[config.mk]
export PLATFORM = ihp-sg13g2
export DESIGN_NAME = mx2_rr_arbiter
export DESIGN_NICKNAME = d
export VERILOG_FILES = /design/src/rtl/mx2_rr_arbiter_pkg.sv /design/src/rtl/_mx2.sv /design/src/rtl/mx2_bus.sv /design/src/rtl/mx2_rr_arbiter.sv
export SDC_FILE = /design/constraint.sdc
export NUM_CORES = 1
export LEC_CHECK = 0
export ABC_CLOCK_PERIOD_IN_PS = 1200
export BUFFER_PORTS_ARGS = -buffer_cell sg13g2_buf_2
export CORE_AREA = 18 18 81 84
export CTS_CLUSTER_SIZE = 7
export DETAILED_ROUTE_END_ITERATION = 8
export DIE_AREA = 0 0 99 102
export GPL_ROUTABILITY_DRIVEN = 0
export PLACE_DENSITY_LB_ADDON = 0.1
export SYNTH_ARGS = -nofsm -noshare
export SYNTH_HDL_FRONTEND = slang
export SYNTH_SLANG_ARGS = --single-unit
[constraint.sdc]
create_clock -name clk -period 1.2 [get_ports clk]
set_input_delay 0.12 -clock clk [delete_from_list [all_inputs] [get_ports clk]]
set_output_delay 0.12 -clock clk [all_outputs]
set_load 0.02 [all_outputs]
[src/rtl/mx2_rr_arbiter_pkg.sv]
`default_nettype none
// +----------------------------------------------------------------------+
// | mx2_rr_arbiter_pkg                                                   |
// | Shared state encodings and default parameters for mx2_rr_arbiter.    |
// | Revision: 1.0                                                        |
// +----------------------------------------------------------------------+
package mx2_rr_arbiter_pkg;

    typedef enum logic [1:0] {
        IDLE = 2'b00,
        G0   = 2'b01,
        G1   = 2'b10
    } arb_state_t;

    localparam int c_DEFAULT_WIDTH    = 8;
    localparam int c_DEFAULT_MAX_HOLD = 4;

endpackage
`default_nettype wire

[src/rtl/_mx2.sv]
`default_nettype none
// +----------------------------------------------------------------------+
// | _mx2                                                                 |
// | Single-bit 2:1 multiplexer cell (s=0 selects d0).                    |
// | Revision: 1.0                                                        |
// +----------------------------------------------------------------------+
module _mx2 (
    input  logic d0,
    input  logic d1,
    input  logic s,
    output logic y
);

    assign y = s ? d1 : d0;

endmodule
`default_nettype wire

[src/rtl/mx2_bus.sv]
`default_nettype none
// +----------------------------------------------------------------------+
// | mx2_bus                                                              |
// | WIDTH-wide 2:1 multiplexer built from one _mx2 cell per bit.         |
// | Revision: 1.0                                                        |
// +----------------------------------------------------------------------+
module mx2_bus #(
    parameter int WIDTH = 8
) (
    input  logic [WIDTH-1:0] d0,
    input  logic [WIDTH-1:0] d1,
    input  logic             s,
    output logic [WIDTH-1:0] y
);

    generate
        for (genvar i = 0; i < WIDTH; i++) begin : g_bit
            _mx2 u_mx2 (
                .d0 (d0[i]),
                .d1 (d1[i]),
                .s  (s),
                .y  (y[i])
            );
        end
    endgenerate

endmodule
`default_nettype wire

[src/rtl/mx2_rr_arbiter.sv]
`default_nettype none
// +----------------------------------------------------------------------+
// | mx2_rr_arbiter                                                       |
// | Two-requester round-robin arbiter with hold cap driving a 2:1 mux.   |
// | Revision: 1.0                                                        |
// +----------------------------------------------------------------------+
module mx2_rr_arbiter
    import mx2_rr_arbiter_pkg::*;
#(
    parameter int WIDTH    = c_DEFAULT_WIDTH,
    parameter int MAX_HOLD = c_DEFAULT_MAX_HOLD
) (
    input  logic             clk,
    input  logic             reset,
    input  logic             req0,
    input  logic             req1,
    input  logic [WIDTH-1:0] d0,
    input  logic [WIDTH-1:0] d1,
    output logic             gnt0,
    output logic             gnt1,
    output logic             sel,
    output logic [WIDTH-1:0] y,
    output logic             y_valid
);

    localparam int CNT_W = $clog2(MAX_HOLD) + 1;
    localparam logic [CNT_W-1:0] c_HOLD_LAST = CNT_W'(MAX_HOLD - 1);

    arb_state_t       r_state;
    arb_state_t       w_state_nxt;
    logic             r_sel;
    logic             r_last;
    logic [CNT_W-1:0] r_hold_cnt;
    logic             w_hold_expired;
    logic             w_other_waiting;

    assign w_hold_expired  = (r_hold_cnt == c_HOLD_LAST);
    assign w_other_waiting = ((r_state == G0) && req1) || ((r_state == G1) && req0);

    // A dropped request always wins over preemption; both lead to the same target.
    always_comb begin
        w_state_nxt = r_state;
        case (r_state)
            IDLE: begin
                if (req0 && req1)  w_state_nxt = r_last ? G0 : G1;
                else if (req0)     w_state_nxt = G0;
                else if (req1)     w_state_nxt = G1;
            end
            G0: begin
                if (!req0)                          w_state_nxt = req1 ? G1 : IDLE;
                else if (req1 && w_hold_expired)    w_state_nxt = G1;
            end
            G1: begin
                if (!req1)                          w_state_nxt = req0 ? G0 : IDLE;
                else if (req0 && w_hold_expired)    w_state_nxt = G0;
            end
            default: w_state_nxt = IDLE;
        endcase
    end

    always_ff @(posedge clk or posedge reset) begin
        if (reset) begin
            r_state    <= IDLE;
            r_sel      <= 1'b0;
            r_last     <= 1'b1;
            r_hold_cnt <= '0;
        end else begin
            r_state <= w_state_nxt;
            if (w_state_nxt != r_state) begin
                r_hold_cnt <= '0;
            end else if (w_other_waiting && !w_hold_expired) begin
                r_hold_cnt <= r_hold_cnt + 1'b1;
            end
            // sel and last follow the granted side; IDLE leaves both untouched.
            if (w_state_nxt == G0) begin
                r_sel  <= 1'b0;
                r_last <= 1'b0;
            end else if (w_state_nxt == G1) begin
                r_sel  <= 1'b1;
                r_last <= 1'b1;
            end
        end
    end

    assign gnt0    = (r_state == G0);
    assign gnt1    = (r_state == G1);
    assign sel     = r_sel;
    assign y_valid = gnt0 | gnt1;

    mx2_bus #(
        .WIDTH (WIDTH)
    ) u_bus (
        .d0 (d0),
        .d1 (d1),
        .s  (r_sel),
        .y  (y)
    );

endmodule
`default_nettype wire

==> flow_metrics.env, run 1 <==
export IMPL_start_kind="flop"
export IMPL_dr_first_iter_drc_count=21
export IMPL_hold_path_class="primary input to flop"
export IMPL_final_setup_skew_ns=0.002590
export IMPL_cts_buffers=3
export IMPL_drc_errors=0
export IMPL_period_share_pct=84.11
export IMPL_cp_max_fo=6
export IMPL_grt_pass1_vias=553
export IMPL_synth_top_area_share_pct=33.33
export IMPL_syn_inst=73
export IMPL_wirelength_mm=2.198
export IMPL_layout_drive_gt1_share_pct=37.00
export IMPL_drv_fanout=0
export IMPL_r2r_slack_ns=0.19
export IMPL_clkPwrFrac_pct=13.8
export IMPL_p_sw_uw=217.2
export IMPL_die_w_um=99
export IMPL_clk_latency_ns=0.15
export IMPL_hold_viol_final=0
export IMPL_fin_setup_tns_ns=0
export IMPL_cts_tree="built"
export IMPL_grt_usage_pct=3.212
export IMPL_worstPathArrival_ns=1.04
export IMPL_worst_endpoint_required_ns=1.23
export IMPL_die_h_um=102
export IMPL_area_growth_pct=23.46
export IMPL_synth_area_leaders="dfrbpq_1 33%, mux2_1 14%, buf_1 6.3%, a21oi_1 4.4%, a221oi_1 4.2%"
export IMPL_hold_ws_ns=0.2234
export IMPL_avgViaCountPerCell=5.330
export IMPL_syn_area_per_cell_um2=14.09
export IMPL_clk_pin_slew_ns=0.05
export IMPL_wire_per_inst_um=21.98
export IMPL_ys_warn_count=1
export IMPL_final_nets=121
export IMPL_fmax_ghz=0.9908
export IMPL_ys_types=21
export IMPL_power_density_nw_per_um2=607.6
export IMPL_max_cap_violations=0
export IMPL_ant_nets=0
export IMPL_initial_core_util_pct=25.66
export IMPL_worst_pin_slew_ns=0.2104
export IMPL_ys_ff_latch=7
export IMPL_via_count=533
export IMPL_clock_path_buffers=2
export IMPL_outcome="finished, final reports clean"
export IMPL_grt_overflow=0
export IMPL_syn_cell_area_um2=1029
export IMPL_synth_fp_nets=93
export IMPL_top_layer_used="Metal4"
export IMPL_ctsHoldBuffers=0
export IMPL_dr_wl_metal4_um=11
export IMPL_die_area_um2=10100
export IMPL_ir_worst_vdd_mv=1.307
export IMPL_cts_sinks=7
export IMPL_setup_viol=0
export IMPL_tap_cells=0
export IMPL_timing_slew_headroom_pct=91.61
export IMPL_grt_antenna_before_repair=0
export IMPL_place_area_um2=1237
export IMPL_io_buffers=31
export IMPL_p_seq_share_pct=49.5
export IMPL_design_core_area_um2=4010
export IMPL_seq_area_frac_synth_pct=33.33
export IMPL_synth_area_leader_cell="dfrbpq_1"
export IMPL_n_antenna_cell=0
export IMPL_grt_max_degree=9
export IMPL_ios=32
export IMPL_cts_resized=0
export IMPL_p_int_uw=554.3
export IMPL_design_area_um2=1270
export IMPL_finalMaxSlewViolations=0
export IMPL_rsz0062_at_grt="false"
export IMPL_metal2_length_mm=1.175
export IMPL_hpwl_mm=1.928
export IMPL_pwr_share_comb_pct=36.7
export IMPL_root_buffer="buf_2"
export IMPL_p_leak_uw=0.1724
export IMPL_row_count=17
export IMPL_grt_pass1_wl_mm=3.528
export IMPL_dr_pass1_iters=3
export IMPL_period_minus_slack_ns=1.009
export IMPL_endpoint_kind="flop"
export IMPL_cts_setup_buffers=0
export IMPL_metal3_length_mm=1.011
export IMPL_critPathKind="flop to flop"
export IMPL_p_sw_share_pct=28.15
export IMPL_h_tree_depth=1
-- cell type report --
type	instances	area (µm²)
clock buffer	3	27.22
clock inverter	1	5.443
fill	288	2740
inverter	8	43.55
multi-input combinational	47	547.9
sequential	7	342.9
timing repair buffer	34	303.0
-- critical path, cell delays in order, from the launching register on --
cell,delay [ns]
dfrbpq_1,0.24
nand3b_1,0.23
or2_1,0.16
a221oi_1,0.19
nor3_1,0.08
-- through the flow --
| stage | setup WS [ns] | utilization (%) | cells | total power, µW |
|---|---|---|---|---|
| after floorplan | 0.3175 | - | 73 | 593.8 |
| after CTS | 0.1908 | 31.67 | 100 | 783.2 |
| final | 0.1907 | 31.67 | 100 | 771.8 |
| after global routing | 0.1009 | 31.67 | 100 | 818.6 |
| after global placement | 0.2235 | 30.86 | 96 | 676.9 |
| after detailed placement | 0.1947 | 30.86 | 96 | 673.2 |
-- path summary, 6_finish.rpt --
check,startpoint,end,cells after the start
setup / recovery,r_hold_cnt[0],r_hold_cnt[1],4
hold / removal,req0,r_state[0],3
setup reg to reg,r_hold_cnt[0],r_hold_cnt[1],4
hold reg to reg,sel,sel,2
max in group asynchronous,reset,r_state[1],2
min in group asynchronous,reset,r_hold_cnt[1],2
-- registers in the layout, summed over array words and instances, names as in the netlist --
| name | cells |
|---|---|
| r_hold_cnt | 3 |
| r_last | 1 |
| r_state | 2 |
| sel | 1 |
-- placed cells by master (no fill, tap or decap) --
| master | Yosys | routed |
|---|---|---|
| buf_2 | 0 | 34 |
| inv_1 | 8 | 9 |
| mux2_1 | 8 | 8 |
| dfrbpq_1 | 7 | 7 |
| a21oi_1 | 5 | 5 |
| or2_1 | 4 | 4 |
| o21ai_1 | 4 | 4 |
| and2_1 | 3 | 3 |
| nand3b_1 | 3 | 3 |
| nor3_1 | 3 | 3 |
| a221oi_1 | 3 | 3 |
| buf_1 | 9 | 3 |
| nor2b_2 | 2 | 2 |
| nor2_1 | 2 | 2 |
| nor2b_1 | 2 | 2 |
| nand2_1 | 2 | 2 |
| xor2_1 | 2 | 2 |
| and2_2 | 1 | 1 |
| and3_1 | 1 | 1 |
| a21o_1 | 1 | 1 |
| nor4_1 | 1 | 1 |
-- logic make-up (layout without fill, tap and decap cells) --
family,after synthesis,count (layout),synth area share [%]
xor+xnor,2,2,2.822
buf+inv,19,46,13.40
mux,8,8,14.11
flops,7,7,33.33
compound gates,13,13,13.40
simple gates,24,24,22.93
-- Yosys cell counts --
master,n
a21o_1,1
a21oi_1,5
a221oi_1,3
and2_1,3
and2_2,1
and3_1,1
buf_1,9
buf_4,2
dfrbpq_1,7
inv_1,8
mux2_1,8
nand2_1,2
nand3b_1,3
nor2_1,2
nor2b_1,2
nor2b_2,2
nor3_1,3
nor4_1,1
o21ai_1,4
or2_1,4
xor2_1,2
-- per-layer routing --
| metal | up-vias | track usage, % |
|---|---|---|
| Metal1 | 298 | - |
| Metal2 | 231 | 8.087 |
| Metal3 | 4 | 5.054 |
| Metal4 | 0 | 0 |
| Metal5 | - | 0 |
-- power groups by stage --
stage / clock [µW] / combinational (µW) / sequential (µW)
global placement: 0 / 290 / 387
global route: 123 / 310 / 386
detailed placement: 0 / 285 / 388
floorplan: 0 / 217 / 377
CTS: 114 / 287 / 382
finish: 106 / 283 / 382
No activity file was read; power rests on OpenSTA's default activity.
==> run 2, diff against run 1 <==
--- a/config.mk
+++ b/config.mk
@@ -5,7 +5,7 @@
 export SDC_FILE = /design/constraint.sdc
 export NUM_CORES = 1
 export LEC_CHECK = 0
-export ABC_CLOCK_PERIOD_IN_PS = 1200
+export ABC_CLOCK_PERIOD_IN_PS = 900
 export BUFFER_PORTS_ARGS = -buffer_cell sg13g2_buf_2
 export CORE_AREA = 18 18 81 84
 export CTS_CLUSTER_SIZE = 7
==> constraint.sdc (replaced) <==
create_clock -name clk -period 0.9 [get_ports clk]
set_input_delay 0.09 -clock clk [delete_from_list [all_inputs] [get_ports clk]]
set_output_delay 0.09 -clock clk [all_outputs]
set_load 0.02 [all_outputs]
==> flow_metrics.env, run 2 (synthesis results as in run 1) <==
export IMPL_io_buffers=31
export IMPL_ir_worst_vdd_mv=2.520
export IMPL_largest_reg_flops=3
export IMPL_tap_cells=0
export IMPL_p_leak_uw=0.1677
export IMPL_r2r_slack_ns=-0.01
export IMPL_n_antenna_cell=0
export IMPL_timing_slew_headroom_pct=91.99
export IMPL_min_to="r_state[0]"
export IMPL_ctsHoldBuffers=0
export IMPL_wire_per_inst_um=22.52
export IMPL_final_setup_skew_ns=0.0004974
export IMPL_metal3_length_mm=1.026
export IMPL_die_w_um=99
export IMPL_wirelength_mm=2.432
export IMPL_cts_buffers=3
export IMPL_place_area_um2=1344
export IMPL_cp_max_fo=5
export IMPL_fin_setup_tns_ns=-0.01289
export IMPL_finalMaxSlewViolations=0
export IMPL_r2r_cells=6
export IMPL_drv_fanout=0
export IMPL_critPathKind="flop to flop"
export IMPL_violations="setup timing"
export IMPL_cts_tree="built"
export IMPL_start_kind="flop"
export IMPL_h_tree_depth=1
export IMPL_power_density_nw_per_um2=781.8
export IMPL_dr_pass1_iters=4
export IMPL_clk_latency_ns=0.15
export IMPL_area_growth_pct=36.33
export IMPL_reg2reg_from="r_hold_cnt[2]"
export IMPL_grt_max_degree=9
export IMPL_dr_wl_metal4_um=126
export IMPL_min_from="req0"
export IMPL_worstPathArrival_ns=0.95
export IMPL_via_count=601
export IMPL_final_nets=129
export IMPL_layout_drive_gt1_share_pct=44.44
export IMPL_design_area_um2=1403
export IMPL_grt_pass1_vias=615
export IMPL_cts_sinks=7
export IMPL_die_area_um2=10100
export IMPL_initial_core_util_pct=25.66
export IMPL_reg_top3="r_hold_cnt (3), r_state (2)"
export IMPL_top_register="r_hold_cnt"
export IMPL_n_fill_cell=281
export IMPL_ant_nets=0
export IMPL_dr_first_iter_drc_count=54
export IMPL_final_common_cell="buf_2"
export IMPL_max_cap_violations=0
export IMPL_row_count=17
export IMPL_grt_pass1_wl_mm=3.801
export IMPL_die_h_um=102
export IMPL_min_delay_path_depth=3
export IMPL_hpwl_mm=2.016
export IMPL_worst_pin_slew_ns=0.2007
export IMPL_period_minus_slack_ns=0.9129
export IMPL_endpoint_kind="flop"
export IMPL_outcome="finished, violations left"
export IMPL_fmax_ghz=1.095
export IMPL_worst_endpoint_required_ns=0.94
export IMPL_grt_usage_pct=3.452
export IMPL_rsz0062_at_grt="true"
export IMPL_postLayoutSetupSlackWorst_ns=-0.01289
export IMPL_clock_path_buffers=2
export IMPL_final_cell_mix="36 x buf_2, 9 x inv_1, 8 x mux2_1"
export IMPL_power_uw=1096
export IMPL_grt_overflow=0
export IMPL_drc_errors=0
export IMPL_rr_endpoint="r_last"
export IMPL_hold_viol_final=0
export IMPL_hold_path_class="primary input to flop"
export IMPL_design_core_area_um2=4010
export IMPL_setup_viol=1
export IMPL_avgViaCountPerCell=5.565
export IMPL_grt_antenna_before_repair=0
export IMPL_period_share_pct=101.4
export IMPL_root_buffer="buf_2"
export IMPL_clk_pin_slew_ns=0.05
export IMPL_metal2_length_mm=1.279
export IMPL_ios=32
-- run 2: changes by cell type in the layout (fill, tap and decap cells not counted), sizes merged --
cell and change:
buf +8
-- run 2: worst max-delay path, cell delays in order, from the launching register on --
cell and delay, ns:
dfrbpq_2 0.19, nand3b_1 0.07, buf_4 0.10, buf_2 0.08
o21ai_1 0.06, a221oi_1 0.19, a21o_1 0.11
-- run 2: stage by stage --
stage	worst slack (ns)	utilization [%]	hold slack [ns]	instances
floorplan	0.01752	-	0.1986	73
global placement	-0.02658	33.53	0.3267	102
detailed placement	-0.002948	33.53	0.3204	102
CTS	0.001141	34.43	0.1823	106
global route	-0.09307	34.98	0.2075	108
finish	-0.01289	34.98	0.1867	108
-- run 2: timing repair --
action / in CTS / in global routing
setup buffers: 0 / 2
pin swaps: 2 / 6
gates resized for setup: 2 / 3
endpoints found under the setup margin: 2 / 10
endpoints found under the hold margin: 0 / 0
-- run 2: power breakdown --
part           switching [µW]  internal (µW)  total, µW
registers                31.8            481        513
logic                     198            245        443
clock network            71.9           69.1        141
total                     302            795       1100
-- run 2: metal layers --
layer / vias up / share of wire, % / GRT usage [%]
Metal1: 314 / - / -
Metal2: 265 / 53 / 9.168
Metal3: 22 / 42 / 5.054
Metal4: 0 / 5.2 / 0
Metal5: - / 0 / 0
-- run 2: how the worst max path moves through the flow --
stage | startpoint | endpoint | slack, ns
CTS | r_hold_cnt[1] | r_last | 0.001
floorplan | r_hold_cnt[0] | r_hold_cnt[1] | 0.02
global route | r_hold_cnt[2] | r_last | -0.09
detailed placement | r_state[0] | r_last | -0.003
global placement | r_state[0] | r_last | -0.03
finish | r_hold_cnt[2] | r_last | -0.01
-- run 2: area by class of cell --
class / instances / area [µm²] / area share, %
Clock buffer: 3 / 27.22 / 1.940
Clock inverter: 1 / 5.443 / 0.3881
Inverter: 8 / 43.55 / 3.105
Multi-Input combinational cell: 47 / 547.9 / 39.07
Sequential cell: 7 / 350.2 / 24.97
Timing Repair Buffer: 42 / 428.2 / 30.53
==> run 3, diff against run 2 <==
--- a/config.mk
+++ b/config.mk
@@ -12,6 +12,7 @@
 export DETAILED_ROUTE_END_ITERATION = 8
 export DIE_AREA = 0 0 99 102
 export GPL_ROUTABILITY_DRIVEN = 0
+export MAX_ROUTING_LAYER = Metal4
 export PLACE_DENSITY_LB_ADDON = 0.1
 export SYNTH_ARGS = -nofsm -noshare
 export SYNTH_HDL_FRONTEND = slang
==> flow_metrics.env, run 3 (synthesis results as in run 1) <==
export IMPL_crit_path_max_incr_delay_ns=0.19
export IMPL_worst_pin_slew_ns=0.2051
export IMPL_setup_viol=1
export IMPL_wire_per_inst_um=22.46
export IMPL_final_setup_skew_ns=0.0005277
export IMPL_min_to="r_state[0]"
export IMPL_grt_max_degree=9
export IMPL_startpoint="r_hold_cnt[2]"
export IMPL_worst_endpoint_required_ns=0.94
export IMPL_ant_nets=0
export IMPL_place_area_um2=1344
export IMPL_n_fill_cell=281
export IMPL_design_core_area_um2=4010
export IMPL_min_from="req0"
export IMPL_violations="setup timing"
export IMPL_dr_wl_metal4_um=85
export IMPL_postLayoutSetupSlackWorst_ns=-0.01396
export IMPL_drv_fanout=0
export IMPL_clock_path_buffers=2
export IMPL_worstPathArrival_ns=0.95
export IMPL_wirelength_mm=2.426
export IMPL_rsz0062_at_grt="true"
export IMPL_crit_slowest_cell="dfrbpq_2"
export IMPL_finalMaxSlewViolations=0
export IMPL_grt_usage_pct=4.766
export IMPL_power_uw=1097
export IMPL_ios=32
export IMPL_dr_pass1_iters=4
export IMPL_die_w_um=99
export IMPL_ir_worst_vdd_mv=2.519
export IMPL_final_nets=129
export IMPL_die_h_um=102
export IMPL_die_area_um2=10100
export IMPL_max_cap_violations=0
export IMPL_r2r_slack_ns=-0.01
export IMPL_cts_tree="built"
export IMPL_grt_antenna_before_repair=0
export IMPL_metal3_length_mm=1.044
export IMPL_finalCoreUtilization_pct=34.98
export IMPL_metal2_length_mm=1.297
export IMPL_cts_sinks=7
export IMPL_design_area_um2=1403
export IMPL_h_tree_depth=1
export IMPL_grt_pass1_wl_mm=3.794
export IMPL_n_antenna_cell=0
export IMPL_layout_drive_gt1_share_pct=44.44
export IMPL_cp_max_fo=5
export IMPL_row_count=17
export IMPL_initial_core_util_pct=25.66
export IMPL_ctsHoldBuffers=0
export IMPL_via_count=596
export IMPL_root_buffer="buf_2"
export IMPL_area_growth_pct=36.33
export IMPL_fmax_ghz=1.094
export IMPL_grt_pass1_vias=617
export IMPL_final_cell_mix="36 x buf_2, 9 x inv_1, 8 x mux2_1"
export IMPL_start_kind="flop"
export IMPL_dr_first_iter_drc_count=54
export IMPL_min_delay_path_depth=3
export IMPL_power_density_nw_per_um2=781.9
export IMPL_hpwl_mm=2.016
export IMPL_io_buffers=31
export IMPL_hold_path_class="primary input to flop"
export IMPL_rr_endpoint="r_last"
export IMPL_timing_slew_headroom_pct=91.82
export IMPL_critPathKind="flop to flop"
export IMPL_reg_top3="r_hold_cnt (3), r_state (2)"
export IMPL_avgViaCountPerCell=5.519
export IMPL_tap_cells=0
export IMPL_path_delay_family="compound AO/OA/AOI/OAI gates"
export IMPL_p_leak_uw=0.1677
export IMPL_period_minus_slack_ns=0.9140
export IMPL_reg2reg_from="r_hold_cnt[2]"
export IMPL_endpoint_kind="flop"
export IMPL_grt_overflow=0
export IMPL_hold_ws_ns=0.1921
export IMPL_r2r_cells=6
export IMPL_largest_reg_flops=3
export IMPL_clk_latency_ns=0.15
export IMPL_cts_buffers=3
export IMPL_multiInputGateArea_um2=547.9
export IMPL_period_share_pct=101.6
export IMPL_drc_errors=0
export IMPL_top_register="r_hold_cnt"
export IMPL_worst_path_buf_inv=2
export IMPL_outcome="finished, violations left"
export IMPL_hold_viol_final=0
export IMPL_final_common_cell="buf_2"
export IMPL_crit_chain="nand3b_1, buf_4, buf_2, o21ai_1, a221oi_1, a21o_1"
export IMPL_clk_pin_slew_ns=0.05
export IMPL_layout_area_seq_um2=350.2
## run 3: how the worst max path moves through the flow
stage / endpoint / slack, ns / cells past startpoint
5_1_grt: r_last / -0.09 / 5
3_5_place_dp: r_last / -0.003 / 5
4_1_cts: r_last / 0.001 / 5
3_3_place_gp: r_last / -0.03 / 5
2_1_floorplan: r_hold_cnt[1] / 0.02 / 4
6_report: r_last / -0.01 / 6
## run 3: cell type report
class / count / share of cell area, %
clock inverters: 1 / 0.3881
inverters: 8 / 3.105
flip-flops and latches: 7 / 24.97
clock buffers: 3 / 1.940
multi-input cells: 47 / 39.07
repair buffers: 42 / 30.53
## run 3: layer usage
metal / share of wire [%] / track usage, % / up-vias
Metal5: 0 / - / -
Metal4: 3.5 / 0 / 0
Metal3: 43 / 5.054 / 13
Metal2: 53 / 9.168 / 268
Metal1: - / - / 315
## run 3: tightest hold or removal path, cell delays in order
cell      delay [ns]
buf_2           0.10
o21ai_1         0.06
a221oi_1        0.06
## run 3: through the flow
stage,setup TNS [ns],instances,worst slack [ns]
5_1_grt,-0.4475,108,-0.09305
3_5_place_dp,-0.003851,102,-0.002948
4_1_cts,0,106,0.001141
2_1_floorplan,0,73,0.01752
6_report,-0.01396,108,-0.01396
3_3_place_gp,-0.04374,102,-0.02658
## run 3: power breakdown
group,internal [µW],total (µW),switching [µW]
registers,481,513,31.8
logic,245,443,198
clock network,69.1,141,71.8
total,795,1100,302
## run 3: what timing repair did
item,4_1_cts,5_1_grt
setup endpoints to repair,2,10
pin swaps,2,6
resized for setup,2,3
setup buffers,0,2
